File: src/rtl/crt_div_pkg.sv
// Shared constants and width helpers for the constant-divisor datapath.
// Shared by the remainder blocks and the reconstruction side.
package crt_div_pkg;

  localparam int DIVISOR_23 = 23;
  localparam int X_W_16     = 16;

  // Quotient width needed to hold (2**x_w-1)/div.
  function automatic int calc_q_w(input int x_w, input int div);
    return $clog2(((2 ** x_w) - 1) / div + 1);
  endfunction

  localparam int Q_W_16_23 = calc_q_w(X_W_16, DIVISOR_23);
  localparam int R_W_23    = $clog2(DIVISOR_23);

endpackage

File: src/rtl/const_mul_add_23.sv
// Combinational shift-add: a + b == q*DIVISOR + r, with no multiplier.
// Set bits of DIVISOR at or above SPLIT go into a; the rest and r go into b.
module const_mul_add_23 #(
  parameter int DIVISOR = 23,
  parameter int Q_W     = 12,
  parameter int R_W     = 5,
  parameter int W       = 17,
  parameter int SPLIT   = 2
) (
  input  logic [Q_W-1:0] q,
  input  logic [R_W-1:0] r,
  output logic [W-1:0]   a,
  output logic [W-1:0]   b
);

  localparam logic [31:0] DIV_V = 32'(DIVISOR);

  logic [W-1:0] qe;
  assign qe = W'(q);

  always_comb begin
    a = '0;
    b = W'(r);
    for (int i = 0; i < 32; i++) begin
      if (DIV_V[i]) begin
        if (i >= SPLIT) a = a + (qe << i);
        else            b = b + (qe << i);
      end
    end
  end

endmodule

File: src/rtl/crt_mul_recon_23.sv
// Rebuilds X = Q*DIVISOR + R through a two-stage stallable valid/ready pipe,
// flagging bad remainders and overflow, with a saturating error counter.
module crt_mul_recon_23
  import crt_div_pkg::*;
#(
  parameter int DIVISOR = DIVISOR_23,
  parameter int X_W     = X_W_16,
  parameter int Q_W     = calc_q_w(X_W_16, DIVISOR_23),
  parameter int R_W     = R_W_23,
  parameter int CNT_W   = 16
) (
  input  logic             clk,
  input  logic             rst,
  input  logic             in_valid,
  output logic             in_ready,
  input  logic [Q_W-1:0]   in_q,
  input  logic [R_W-1:0]   in_r,
  output logic             out_valid,
  input  logic             out_ready,
  output logic [X_W-1:0]   out_x,
  output logic             out_err_rem,
  output logic             out_err_ovf,
  output logic [CNT_W-1:0] err_count,
  input  logic             clr_count
);

  localparam int W = X_W + 1;
  localparam logic [R_W-1:0] DIV_R = R_W'(DIVISOR);

  logic         s1_valid, s2_valid;
  logic [W-1:0] s1_a, s1_b;
  logic         s1_rem_bad;
  logic [W-1:0] pa, pb;
  logic [X_W+1:0] sum;
  logic         s1_load, s2_load, out_fire;

  const_mul_add_23 #(
    .DIVISOR(DIVISOR), .Q_W(Q_W), .R_W(R_W), .W(W)
  ) u_mul (
    .q(in_q), .r(in_r), .a(pa), .b(pb)
  );

  assign s2_load   = s1_valid && (!s2_valid || out_ready);
  assign in_ready  = !s1_valid || s2_load;
  assign s1_load   = in_valid && in_ready;
  assign out_valid = s2_valid;
  assign out_fire  = s2_valid && out_ready;
  assign sum       = {1'b0, s1_a} + {1'b0, s1_b};

  always_ff @(posedge clk or posedge rst) begin
    if (rst) begin
      s1_valid   <= 1'b0;
      s1_a       <= '0;
      s1_b       <= '0;
      s1_rem_bad <= 1'b0;
    end else if (s1_load) begin
      s1_valid   <= 1'b1;
      s1_a       <= pa;
      s1_b       <= pb;
      s1_rem_bad <= (in_r >= DIV_R);
    end else if (s2_load) begin
      s1_valid   <= 1'b0;
    end
  end

  // S2 doubles as the output register; it holds until out_ready.
  always_ff @(posedge clk or posedge rst) begin
    if (rst) begin
      s2_valid    <= 1'b0;
      out_x       <= '0;
      out_err_rem <= 1'b0;
      out_err_ovf <= 1'b0;
    end else if (s2_load) begin
      s2_valid    <= 1'b1;
      out_x       <= sum[X_W-1:0];
      out_err_rem <= s1_rem_bad;
      out_err_ovf <= |sum[X_W+1:X_W];
    end else if (out_ready) begin
      s2_valid    <= 1'b0;
    end
  end

  always_ff @(posedge clk or posedge rst) begin
    if (rst)
      err_count <= '0;
    else if (clr_count)
      err_count <= '0;
    else if (out_fire && (out_err_rem || out_err_ovf) && (err_count != '1))
      err_count <= err_count + CNT_W'(1);
  end

endmodule

File: config.mk
export PLATFORM = ihp-sg13g2
export DESIGN_NAME = crt_mul_recon_23
export DESIGN_NICKNAME = d
export VERILOG_FILES = /design/src/rtl/crt_div_pkg.sv /design/src/rtl/const_mul_add_23.sv /design/src/rtl/crt_mul_recon_23.sv
export SDC_FILE = /design/constraint.sdc
export NUM_CORES = 1
export LEC_CHECK = 0
export BUFFER_PORTS_ARGS = -buffer_cell sg13g2_buf_2
export CELL_PAD_IN_SITES_DETAIL_PLACEMENT = 1
export CELL_PAD_IN_SITES_GLOBAL_PLACEMENT = 1
export CORE_ASPECT_RATIO = 0.7
export CORE_MARGIN = 24
export CORE_UTILIZATION = 47
export CTS_BUF_LIST = sg13g2_buf_2 sg13g2_buf_4 sg13g2_buf_8
export CTS_CLUSTER_DIAMETER = 50
export DETAILED_ROUTE_END_ITERATION = 10
export GPL_ROUTABILITY_DRIVEN = 0
export GPL_TIMING_DRIVEN = 0
export PLACE_DENSITY_LB_ADDON = 0.1
export SLEW_MARGIN = 20
export SYNTH_ARGS = -nofsm -noshare
export SYNTH_HDL_FRONTEND = slang
export SYNTH_SLANG_ARGS = --single-unit
File: constraint.sdc
create_clock -name clk -period 2.17 [get_ports clk]
set_input_delay 0.1085 -clock clk [delete_from_list [all_inputs] [get_ports clk]]
set_output_delay 0.1085 -clock clk [all_outputs]
set_load 0.005 [all_outputs]
File: ihp-sg13g2_excerpts/config.mk
# From ihp-sg13g2/config.mk (excerpt)
# The design's config.mk overrides what is set with ?=.
export DONT_USE_CELLS += \
sg13g2_lgcp_1 \
sg13g2_sighold \
sg13g2_slgcp_1 \
sg13g2_dfrbp_2
export MIN_ROUTING_LAYER    ?= Metal2
export MAX_ROUTING_LAYER    ?= Metal5
File: ihp-sg13g2_excerpts/tech.lef
# From ihp-sg13g2/lef/sg13g2_tech.lef (excerpt)
LAYER Metal1
  TYPE ROUTING ;
  DIRECTION HORIZONTAL ;
  PITCH 0.42 ;
  WIDTH 0.16 ;
END Metal1
LAYER Metal2
  TYPE ROUTING ;
  DIRECTION VERTICAL ;
  PITCH 0.48 ;
  WIDTH 0.20 ;
END Metal2
LAYER Metal3
  TYPE ROUTING ;
  DIRECTION HORIZONTAL ;
  PITCH 0.42 ;
  WIDTH 0.20 ;
END Metal3
LAYER Metal4
  TYPE ROUTING ;
  DIRECTION VERTICAL ;
  PITCH 0.48 ;
  WIDTH 0.20 ;
END Metal4
LAYER Metal5
  TYPE ROUTING ;
  DIRECTION HORIZONTAL ;
  PITCH 0.42 ;
  WIDTH 0.20 ;
END Metal5
# From ihp-sg13g2/lef/sg13g2_stdcell.lef (excerpt)
SITE CoreSite
  CLASS CORE ;
  SIZE 0.48 BY 3.78 ;
END CoreSite
File: ihp-sg13g2_excerpts/setRC.tcl
# From ihp-sg13g2/setRC.tcl (excerpt)
# kohm/um and pF/um, for estimates until the routed wires are extracted.
set_layer_rc -layer Metal2 -resistance 2.53519E-03 -capacitance 1.69121E-04
set_layer_rc -layer Metal3 -resistance 1.54329E-03 -capacitance 1.82832E-04
set_layer_rc -layer Metal4 -resistance 6.31424E-04 -capacitance 1.66454E-04
set_layer_rc -layer Metal5 -resistance 6.84051E-04 -capacitance 8.57431E-05
set_wire_rc -signal -resistance 2.07259E-03 -capacitance 1.73072E-04
set_wire_rc -clock -resistance 2.48603E-03 -capacitance 1.44812E-04
File: ihp-sg13g2_excerpts/cells.lib
/* Parts of the Liberty data used for synthesis and timing (excerpt, values as in the source).
   Cells: for some kinds of gate, the type with the most instances after synthesis. It also covers
   part of the worst setup path after layout. Some of that path's arcs have their delay table, with
   only the index points near the path's slews and loads. Other cells, attributes and tables are
   omitted. */
/* ihp-sg13g2/lib/sg13g2_stdcell_typ_1p20V_25C.lib */
library (sg13g2_stdcell_typ_1p20V_25C) {
  delay_model : table_lookup;
  capacitive_load_unit (1,pf);
  leakage_power_unit : "1pW";
  time_unit : "1ns";
  voltage_unit : "1V";
  nom_temperature : 25;
  nom_voltage : 1.2;
  operating_conditions (sg13g2_stdcell_typ_1p20V_25C) {
    process : 1;
    temperature : 25;
    voltage : 1.2;
  }
  lu_table_template (TIMING_DELAY_7x7ds1) {
    variable_1 : input_net_transition;
    variable_2 : total_output_net_capacitance;
  }
  cell (sg13g2_a21oi_1) {
    area : 9.072;
    pin (Y) {
      direction : "output";
      function : "!((A1*A2)+B1)";
      timing () {
        related_pin : "A2";
        timing_sense : negative_unate;
        timing_type : combinational;
        cell_rise (TIMING_DELAY_7x7ds1) {
          index_1 ("0.0186, 0.0966, 0.174");
          index_2 ("0.001, 0.0234, 0.039");
          values ( \
            "0.0549455, 0.186451, 0.276798", \
            "0.0831245, 0.219637, 0.310125", \
            "0.100136, 0.247476, 0.338835" \
          );
        }
      }
    }
    pin (A1) {
      direction : "input";
      capacitance : 0.00301392;
    }
    pin (A2) {
      direction : "input";
      capacitance : 0.00304949;
    }
    pin (B1) {
      direction : "input";
      capacitance : 0.00287829;
    }
  }
  cell (sg13g2_and4_1) {
    area : 14.5152;
    pin (X) {
      direction : "output";
      function : "(A*B*C*D)";
      timing () {
        related_pin : "D";
        timing_sense : positive_unate;
        timing_type : combinational;
        cell_rise (TIMING_DELAY_7x7ds1) {
          index_1 ("0.0186, 0.0966");
          index_2 ("0.001, 0.0234");
          values ( \
            "0.139669, 0.222515", \
            "0.167619, 0.250848" \
          );
        }
      }
    }
    pin (A) {
      direction : "input";
      capacitance : 0.00236977;
    }
    pin (B) {
      direction : "input";
      capacitance : 0.00249579;
    }
    pin (C) {
      direction : "input";
      capacitance : 0.00249119;
    }
    pin (D) {
      direction : "input";
      capacitance : 0.00249915;
    }
  }
  cell (sg13g2_buf_1) {
    area : 7.2576;
    pin (X) {
      direction : "output";
      function : "A";
      timing () {
        related_pin : "A";
        timing_sense : positive_unate;
        timing_type : combinational;
        cell_rise (TIMING_DELAY_7x7ds1) {
          index_1 ("0.0186, 0.0966, 0.174");
          index_2 ("0.0234, 0.039, 0.0648");
          values ( \
            "0.115315, 0.158891, 0.230819", \
            "0.149228, 0.192875, 0.26469", \
            "0.170779, 0.214343, 0.286279" \
          );
        }
      }
    }
    pin (A) {
      direction : "input";
      capacitance : 0.00226339;
    }
  }
  cell (sg13g2_dfrbpq_1) {
    area : 48.9888;
    cell_leakage_power : 510.516;
    pin (Q) {
      direction : "output";
      function : "IQ";
      timing () {
        related_pin : "CLK";
        timing_sense : non_unate;
        timing_type : rising_edge;
        cell_rise (TIMING_DELAY_7x7ds1) {
          index_1 ("0.0186, 0.0966");
          index_2 ("0.001, 0.0234");
          values ( \
            "0.156312, 0.221556", \
            "0.193883, 0.259702" \
          );
        }
      }
    }
    pin (CLK) {
      direction : "input";
      capacitance : 0.00276968;
    }
    pin (D) {
      direction : "input";
      capacitance : 0.00141962;
    }
    pin (RESET_B) {
      direction : "input";
      capacitance : 0.00508666;
    }
    ff (IQ,IQN) {
      clear : "RESET_B'";
      clocked_on : "CLK";
      next_state : "D";
    }
  }
  cell (sg13g2_nand2_1) {
    area : 7.2576;
    cell_leakage_power : 81.2456;
    pin (Y) {
      direction : "output";
      function : "!(A*B)";
    }
    pin (A) {
      direction : "input";
      capacitance : 0.00288593;
    }
    pin (B) {
      direction : "input";
      capacitance : 0.00297812;
    }
  }
  cell (sg13g2_o21ai_1) {
    area : 9.072;
    cell_leakage_power : 126.64;
    pin (Y) {
      direction : "output";
      function : "!((A1+A2)*B1)";
      timing () {
        related_pin : "A2";
        timing_sense : negative_unate;
        timing_type : combinational;
        cell_fall (TIMING_DELAY_7x7ds1) {
          index_1 ("0.0966, 0.174");
          index_2 ("0.001, 0.0234, 0.039");
          values ( \
            "0.0625656, 0.168741, 0.233757", \
            "0.0752713, 0.197652, 0.26575" \
          );
        }
      }
    }
    pin (A1) {
      direction : "input";
      capacitance : 0.00337155;
    }
    pin (A2) {
      direction : "input";
      capacitance : 0.0033406;
    }
    pin (B1) {
      direction : "input";
      capacitance : 0.00320963;
    }
  }
  cell (sg13g2_or2_1) {
    area : 9.072;
    pin (X) {
      direction : "output";
      function : "(A+B)";
      timing () {
        related_pin : "B";
        timing_sense : positive_unate;
        timing_type : combinational;
        cell_fall (TIMING_DELAY_7x7ds1) {
          index_1 ("0.0186, 0.0966");
          index_2 ("0.001, 0.0234");
          values ( \
            "0.0860163, 0.150795", \
            "0.117977, 0.183621" \
          );
        }
      }
    }
    pin (A) {
      direction : "input";
      capacitance : 0.00246875;
    }
    pin (B) {
      direction : "input";
      capacitance : 0.00229712;
    }
  }
}
Word level (Yosys, flattened, before mapping) --
Index checks and enable logic that the tools add are counted.
Storage, ports and cells: logic and storage cells 36, register bits after elaboration 71, input bits 22, output and inout bits 36
Cells by class: eq/ne operators 1, reductions and logical operators 14, multiplexer cells 6, magnitude comparators 1, $add $sub $neg 5
Operators by type and width (count):
- $mux 16 | 2
- $add 17x17->18 | 1
- $add 14x16->17 | 1
- $add 17x13->17 | 1
- $add 16x1->16 const B | 1
- $ne 16x16->1 const B | 1
- $add 5x12->13 | 1
- $reduce_bool 2->1 | 3
- $ge 5x5->1 const B | 1
- $logic_and 1x1->1 | 5
- $mux 1 | 4
- $logic_or 1x1->1 | 3
- $logic_not 1->1 | 2
- $reduce_or 2->1 | 1

Logic depth before layout (Yosys ltp) --
depth in word-level cells 6, depth in mapped cells 13, gate-level depth less buffers 10

Modules after synthesis --
Synthesis repeated with hierarchy kept, for this count alone.
Unflattened totals: cells, all modules 598, area, all modules 8940.9 um^2
Modules (own cells, without submodules):
- crt_mul_recon_23 | sequential area each 3478.2 um^2, times used 1, cells each 336, area an instance 6370.3 um^2
- const_mul_add_23 | sequential area each 0.0 um^2, times used 1, cells each 262, area an instance 2570.7 um^2

Worst setup path before layout --
Ideal clock, no wire load.
path type input to register, from input port in_q[2], to register s1_b[11], data arrival time 1.646 ns, stages on the path 12, buffers on the path 2, required time 2.051 ns, library setup time 0.119 ns, setup slack 0.405 ns, cells stage by stage buf_8 -> xnor2_1 -> or4_2 -> nand3_1 -> buf_4 -> o21ai_1 -> nand4_1 -> a221oi_1 -> a21oi_1 -> or2_1 -> or4_1 -> nand3_1
Between the ends: cells in the longest elaborated chain, start to end 2
RTL lines:
- start: declaration | RTL line crt_mul_recon_23.sv:16 | input logic [Q_W-1:0] in_q,
- $add 5x12->13 | RTL line const_mul_add_23.sv:27 | else b = b + (qe << i);
- $add 17x13->17 * | RTL line const_mul_add_23.sv:27
- end signal: assignment | RTL line crt_mul_recon_23.sv:59 | s1_b <= pb;
- end: declaration | RTL line crt_mul_recon_23.sv:31 | logic [W-1:0] s1_a, s1_b;
Every way passes the cells marked *; elsewhere a longest branch is shown, timed or not. A chain may end at the register's enable or synchronous reset.

Final worst setup path --
from register s1_a[3], to register out_err_ovf
Between the ends: cells in the longest elaborated chain, start to end 2
RTL lines:
- start: declaration | RTL line crt_mul_recon_23.sv:31
- start signal: assignment | RTL line crt_mul_recon_23.sv:58 | s1_a <= pa;
- $add 17x17->18 | RTL line crt_mul_recon_23.sv:48 | assign sum = {1'b0, s1_a} + {1'b0, s1_b};
- $reduce_or 2->1 | RTL line crt_mul_recon_23.sv:77 | out_err_ovf <= |sum[X_W+1:X_W];
- end signal: assignment | RTL line crt_mul_recon_23.sv:77
- end: declaration | RTL line crt_mul_recon_23.sv:22 | output logic out_err_ovf,
Every way passes these cells.

The excerpt's cells in the synthesized netlist --
Instances and area:
- o21ai_1 | count 84, total area 762.0 um^2
- nand2_1 | count 68, total area 493.5 um^2
- dfrbpq_1 | count 66, total area 3233.3 um^2
- a21oi_1 | count 46, total area 417.3 um^2
- buf_1 | count 45, total area 326.6 um^2
- or2_1 | count 11, total area 99.8 um^2
- and4_1 | count 2, total area 29.0 um^2
- types not in the excerpt (26) | count 305, total area 3283.5 um^2
- all cells | count 627, total area 8645.0 um^2

Worst setup path after layout, arc by arc --
Extracted parasitics: loads include the wires, and delays are computed at the effective capacitance, not at the whole load.
Launch: path type register to register, launch clock arrival 0.2208 ns
Arcs:
- dfrbpq_1 | timing arc CLK to Q, edge in and out rise to rise, wire delay to the input 0.0000 ns, input transition 0.0273 ns, fanout 1, output load 0.0047 pF, cell delay 0.1712 ns
- buf_1 | timing arc A to X, edge in and out rise to rise, wire delay to the input 0.0000 ns, input transition 0.0302 ns, fanout 6, output load 0.0348 pF, cell delay 0.1519 ns
- a22oi_1 | timing arc B2 to Y, edge in and out rise to fall, wire delay to the input 0.0004 ns, input transition 0.1471 ns, fanout 2, output load 0.0086 pF, cell delay 0.1116 ns
- or2_1 | timing arc B to X, edge in and out fall to fall, wire delay to the input 0.0000 ns, input transition 0.0935 ns, fanout 2, output load 0.0114 pF, cell delay 0.1472 ns
- o21ai_1 | timing arc A1 to Y, edge in and out fall to rise, wire delay to the input 0.0001 ns, input transition 0.0522 ns, fanout 2, output load 0.0099 pF, cell delay 0.1418 ns
- o21ai_1 | timing arc A1 to Y, edge in and out rise to fall, wire delay to the input 0.0001 ns, input transition 0.1302 ns, fanout 1, output load 0.0034 pF, cell delay 0.0921 ns
- buf_1 | timing arc A to X, edge in and out fall to fall, wire delay to the input 0.0000 ns, input transition 0.0513 ns, fanout 5, output load 0.0240 pF, cell delay 0.1233 ns
- o21ai_1 | timing arc A2 to Y, edge in and out fall to rise, wire delay to the input 0.0003 ns, input transition 0.0805 ns, fanout 1, output load 0.0048 pF, cell delay 0.1096 ns
- and4_1 | timing arc D to X, edge in and out rise to rise, wire delay to the input 0.0000 ns, input transition 0.0896 ns, fanout 1, output load 0.0051 pF, cell delay 0.1804 ns
- buf_1 | timing arc A to X, edge in and out rise to rise, wire delay to the input 0.0000 ns, input transition 0.0462 ns, fanout 4, output load 0.0311 pF, cell delay 0.1484 ns
- a21oi_2 | timing arc A2 to Y, edge in and out rise to fall, wire delay to the input 0.0007 ns, input transition 0.1323 ns, fanout 7, output load 0.0415 pF, cell delay 0.1762 ns
- a21oi_1 | timing arc A2 to Y, edge in and out fall to rise, wire delay to the input 0.0013 ns, input transition 0.1440 ns, fanout 2, output load 0.0103 pF, cell delay 0.1530 ns
- o21ai_1 | timing arc A2 to Y, edge in and out rise to fall, wire delay to the input 0.0001 ns, input transition 0.1165 ns, fanout 1, output load 0.0144 pF, cell delay 0.1319 ns
- a22oi_1 | timing arc B2 to Y, edge in and out fall to rise, wire delay to the input 0.0003 ns, input transition 0.1064 ns, fanout 1, output load 0.0066 pF, cell delay 0.1144 ns
End of the path: data arrival time 2.1773 ns, required time 2.2580 ns, setup slack 0.0807 ns

==> flow_summary.toml <==
[yosys]
synth_top_area_share_pct = 37.40
syn-cell-area_um2 = 8646
synth_nets = 649
syn_avg_cell_area_um2 = 13.79
ys_dominant_reg_cell = "dfrbpq_1"
ys_warn_count = 1
syn_inst = 627
synth.distinct_cells = 33
synth_area_leaders = "dfrbpq_1 37%, xnor2_1 9.4%, o21ai_1 8.8%"
ys_seq_elements = 66
yosysSeqAreaShare_pct = 37.40
synth.largest_area_cell = "dfrbpq_1"

[detailed_routing]
wire_per_inst_um = 27.71
drc_errors = 0
metal3_length_um = 9885
drtAntennaViolNets = 0
route.vias.total = 4705
metal4_wirelength_um = 254
metal2Wirelength_um = 10300
first_pass_iters = 4
vias_per_cell = 6.367
first_iter_violations = 334
routed_wl_um = 20480

[critical_path]
path_depth = 13
crit_type = "register to register"
critPathBufInv = 3
reg2reg_from = "s1_a[3]$_DFFE_PP0P_"
cp_top_family = "compound AO/OA/AOI/OAI gates"
crit_path_start = "s1_a[3]$_DFFE_PP0P_"
worst_setup_path_start_kind = "register"
reg2regPathDepth = 13
required_ns = 2.26
slowest_delay_ns = 0.18
cp_slowest_cell = "and4_1"
cp.arrival_ns = 2.18
crit_top_cell = "o21ai_1"
crit_fanout = 7
cp_cell_sequence = "buf_1 -> a22oi_1 -> or2_1 -> o21ai_1 -> o21ai_1 -> buf_1 -> o21ai_1 -> and4_1 -> buf_1 -> a21oi_2 -> a21oi_1 -> o21ai_1 -> a22oi_1"
end_kind = "register"

[status]
status = "finished with violations"
violations = "max-fanout violations"

[sta]
max_freq_ghz = 0.4786
min_period_ns = 2.089
rsz0062_at_grt = "true"
setup_viol = 0
tightest_slew_ns = 0.3714
finalMaxSlewViolations = 0
finalClockSkew_ns = 0.005869
drv_fanout = 1
post-route-period-util_pct = 96.28
hold_viol_final = 0
tns_ns = 0
maxSlewHeadroom_pct = 85.19

[placed_design]
hpwlAfterDp_um = 16480
port_buffers = 41

[clock_network]
cts_tree = "done"
cts.sinks = 66
numCtsBuffers = 17
root_buffer = "buf_8"
cts_max_path_buffers = 2
htreeDepth = 4
path_clk_slew_ns = 0.03
clock_latency_ns = 0.23

[pwr]
powerDensity_nw_per_um2 = 407.0
pwr-share-clk_pct = 24.1
swShare_pct = 25.54
seq_power_share_pct = 52.5
vdd_ir_drop_max_mv = 10.95
power_frac_comb_pct = 23.4
p_int_mw = 2.967
p_leak_nw = 468.2
p_sw_mw = 1.018

[finish]
diodes = 0
finish.utilization_pct = 55.22
finalNetCount = 749
layout_common_cells = "84 x buf_1, 84 x o21ai_1, 68 x nand2_1, 66 x dfrbpq_1, 57 x nor2_1"
syn2layout_area_growth_pct = 13.26
layout-drive-gt1-share_pct = 9.743

[floorplan]
ios = 58
start_util_pct = 48.76
die_x_um = 210.1
die_y_um = 161.5
core_area_um2 = 17730
rows = 29
die_area_um2 = 33930
taps = 0

[global_route]
grt_pass1_vias = 5014
grt_max_degree = 17
grtUsageTotal_pct = 8.090
grt_overflow = 0
antenna_found_initial = 0
grt_pass1_wl_um = 32570

[hold_path]
min_path_cells = 2
min_from = "in_valid"
hp-class = "primary input to register"

[job]
maxCapViolCount = 0
==> final timing paths <==
| kind | slack [ns] | end |
|---|---|---|
| setup reg to reg | 0.08 | out_err_ovf$_DFFE_PP0P_ |
| hold reg to reg | 0.28 | out_x[6]$_DFFE_PP0P_ |
| min in group asynchronous | 0.27 | s1_b[6]$_DFFE_PP0P_ |
| max in group asynchronous | 1.26 | s1_b[12]$_DFFE_PP0P_ |
| setup / recovery | 0.08 | out_err_ovf$_DFFE_PP0P_ |
| hold / removal | 0.05 | s1_valid$_DFFE_PP0P_ |
==> Yosys cell counts, types with 11 or more instances <==
library cell   n
xnor2_1       56
or2_1         11
a22oi_1       15
nand2_1       68
nor2_1        57
and2_1        19
xor2_1        16
inv_1         24
a21oi_1       46
nor3_1        15
o21ai_1       84
nand3_1       18
dfrbpq_1      66
nand4_1       13
buf_1         45
a21o_1        11
==> logic make-up (layout without fill, tap and decap cells) <==
family,after synthesis,after routing,synth area share (%)
AND/OR/NAND/NOR,241,241,24.03
AO/OA/AOI/OAI,164,164,18.48
buffers and inverters,77,189,6.527
XOR/XNOR,72,72,12.09
flip-flops,66,66,37.40
multiplexers,7,7,1.469
==> sequential cells by signal, indices dropped and copies added (netlist names) <==
signal       count
err_count       16
out_err_ovf      1
out_err_rem      1
out_valid        1
out_x           16
s1_a            15
s1_b            14
s1_rem_bad       1
s1_valid         1
==> power by group through the flow <==
| stage | combinational, mW | clock [mW] | sequential, mW |
|---|---|---|---|
| final | 0.932 | 0.962 | 2.09 |
| after global routing | 1.04 | 1.02 | 2.11 |
| after CTS | 0.930 | 0.972 | 2.09 |
| after detailed placement | 0.922 | 0 | 2.11 |
| after global placement | 0.866 | 0 | 2.10 |
| after floorplan | 0.617 | 0 | 2.08 |
==> stage by stage <==
| stage | cell area (um2) | power [mW] | hold WS (ns) | setup slack (ns) | cells |
|---|---|---|---|---|---|
| after floorplan | 8646 | 2.696 | 0.2053 | 0.4053 | 627 |
| after detailed placement | 9293 | 3.027 | 0.2749 | -0.1747 | 706 |
| final | 9792 | 3.985 | 0.05066 | 0.08070 | 739 |
| after global routing | 9792 | 4.174 | 0.02993 | -0.07489 | 739 |
| after global placement | 9018 | 2.963 | 0.2703 | 0.02713 | 668 |
| after CTS | 9771 | 3.995 | 0.04540 | 0.01534 | 737 |
==> layer usage <==
metal   GRT usage (%)  up-vias  share of wire, %
Metal2          18.87     2229                50
Metal3          14.01       70                48
Metal1              -     2402                 -
Metal4              0        4               1.2
Metal5              0        -              0.15
==> layout make-up <==
type                            instances  area, um2
Clock inverter                         14      76.20
Clock buffer                           17      401.0
Inverter                               24      130.6
Timing Repair Buffer                   81      664.1
Sequential cell                        66       3233
Buffer                                 53      433.6
Fill cell                            1285       7940
Multi-Input combinational cell        484       4854
==> timing repair <==
action                     CTS  global route
hold buffers                 0             0
setup endpoints to repair    0             5
resized for setup            0             1
setup buffers                0             2
No activity file was read; power rests on OpenSTA's default activity.
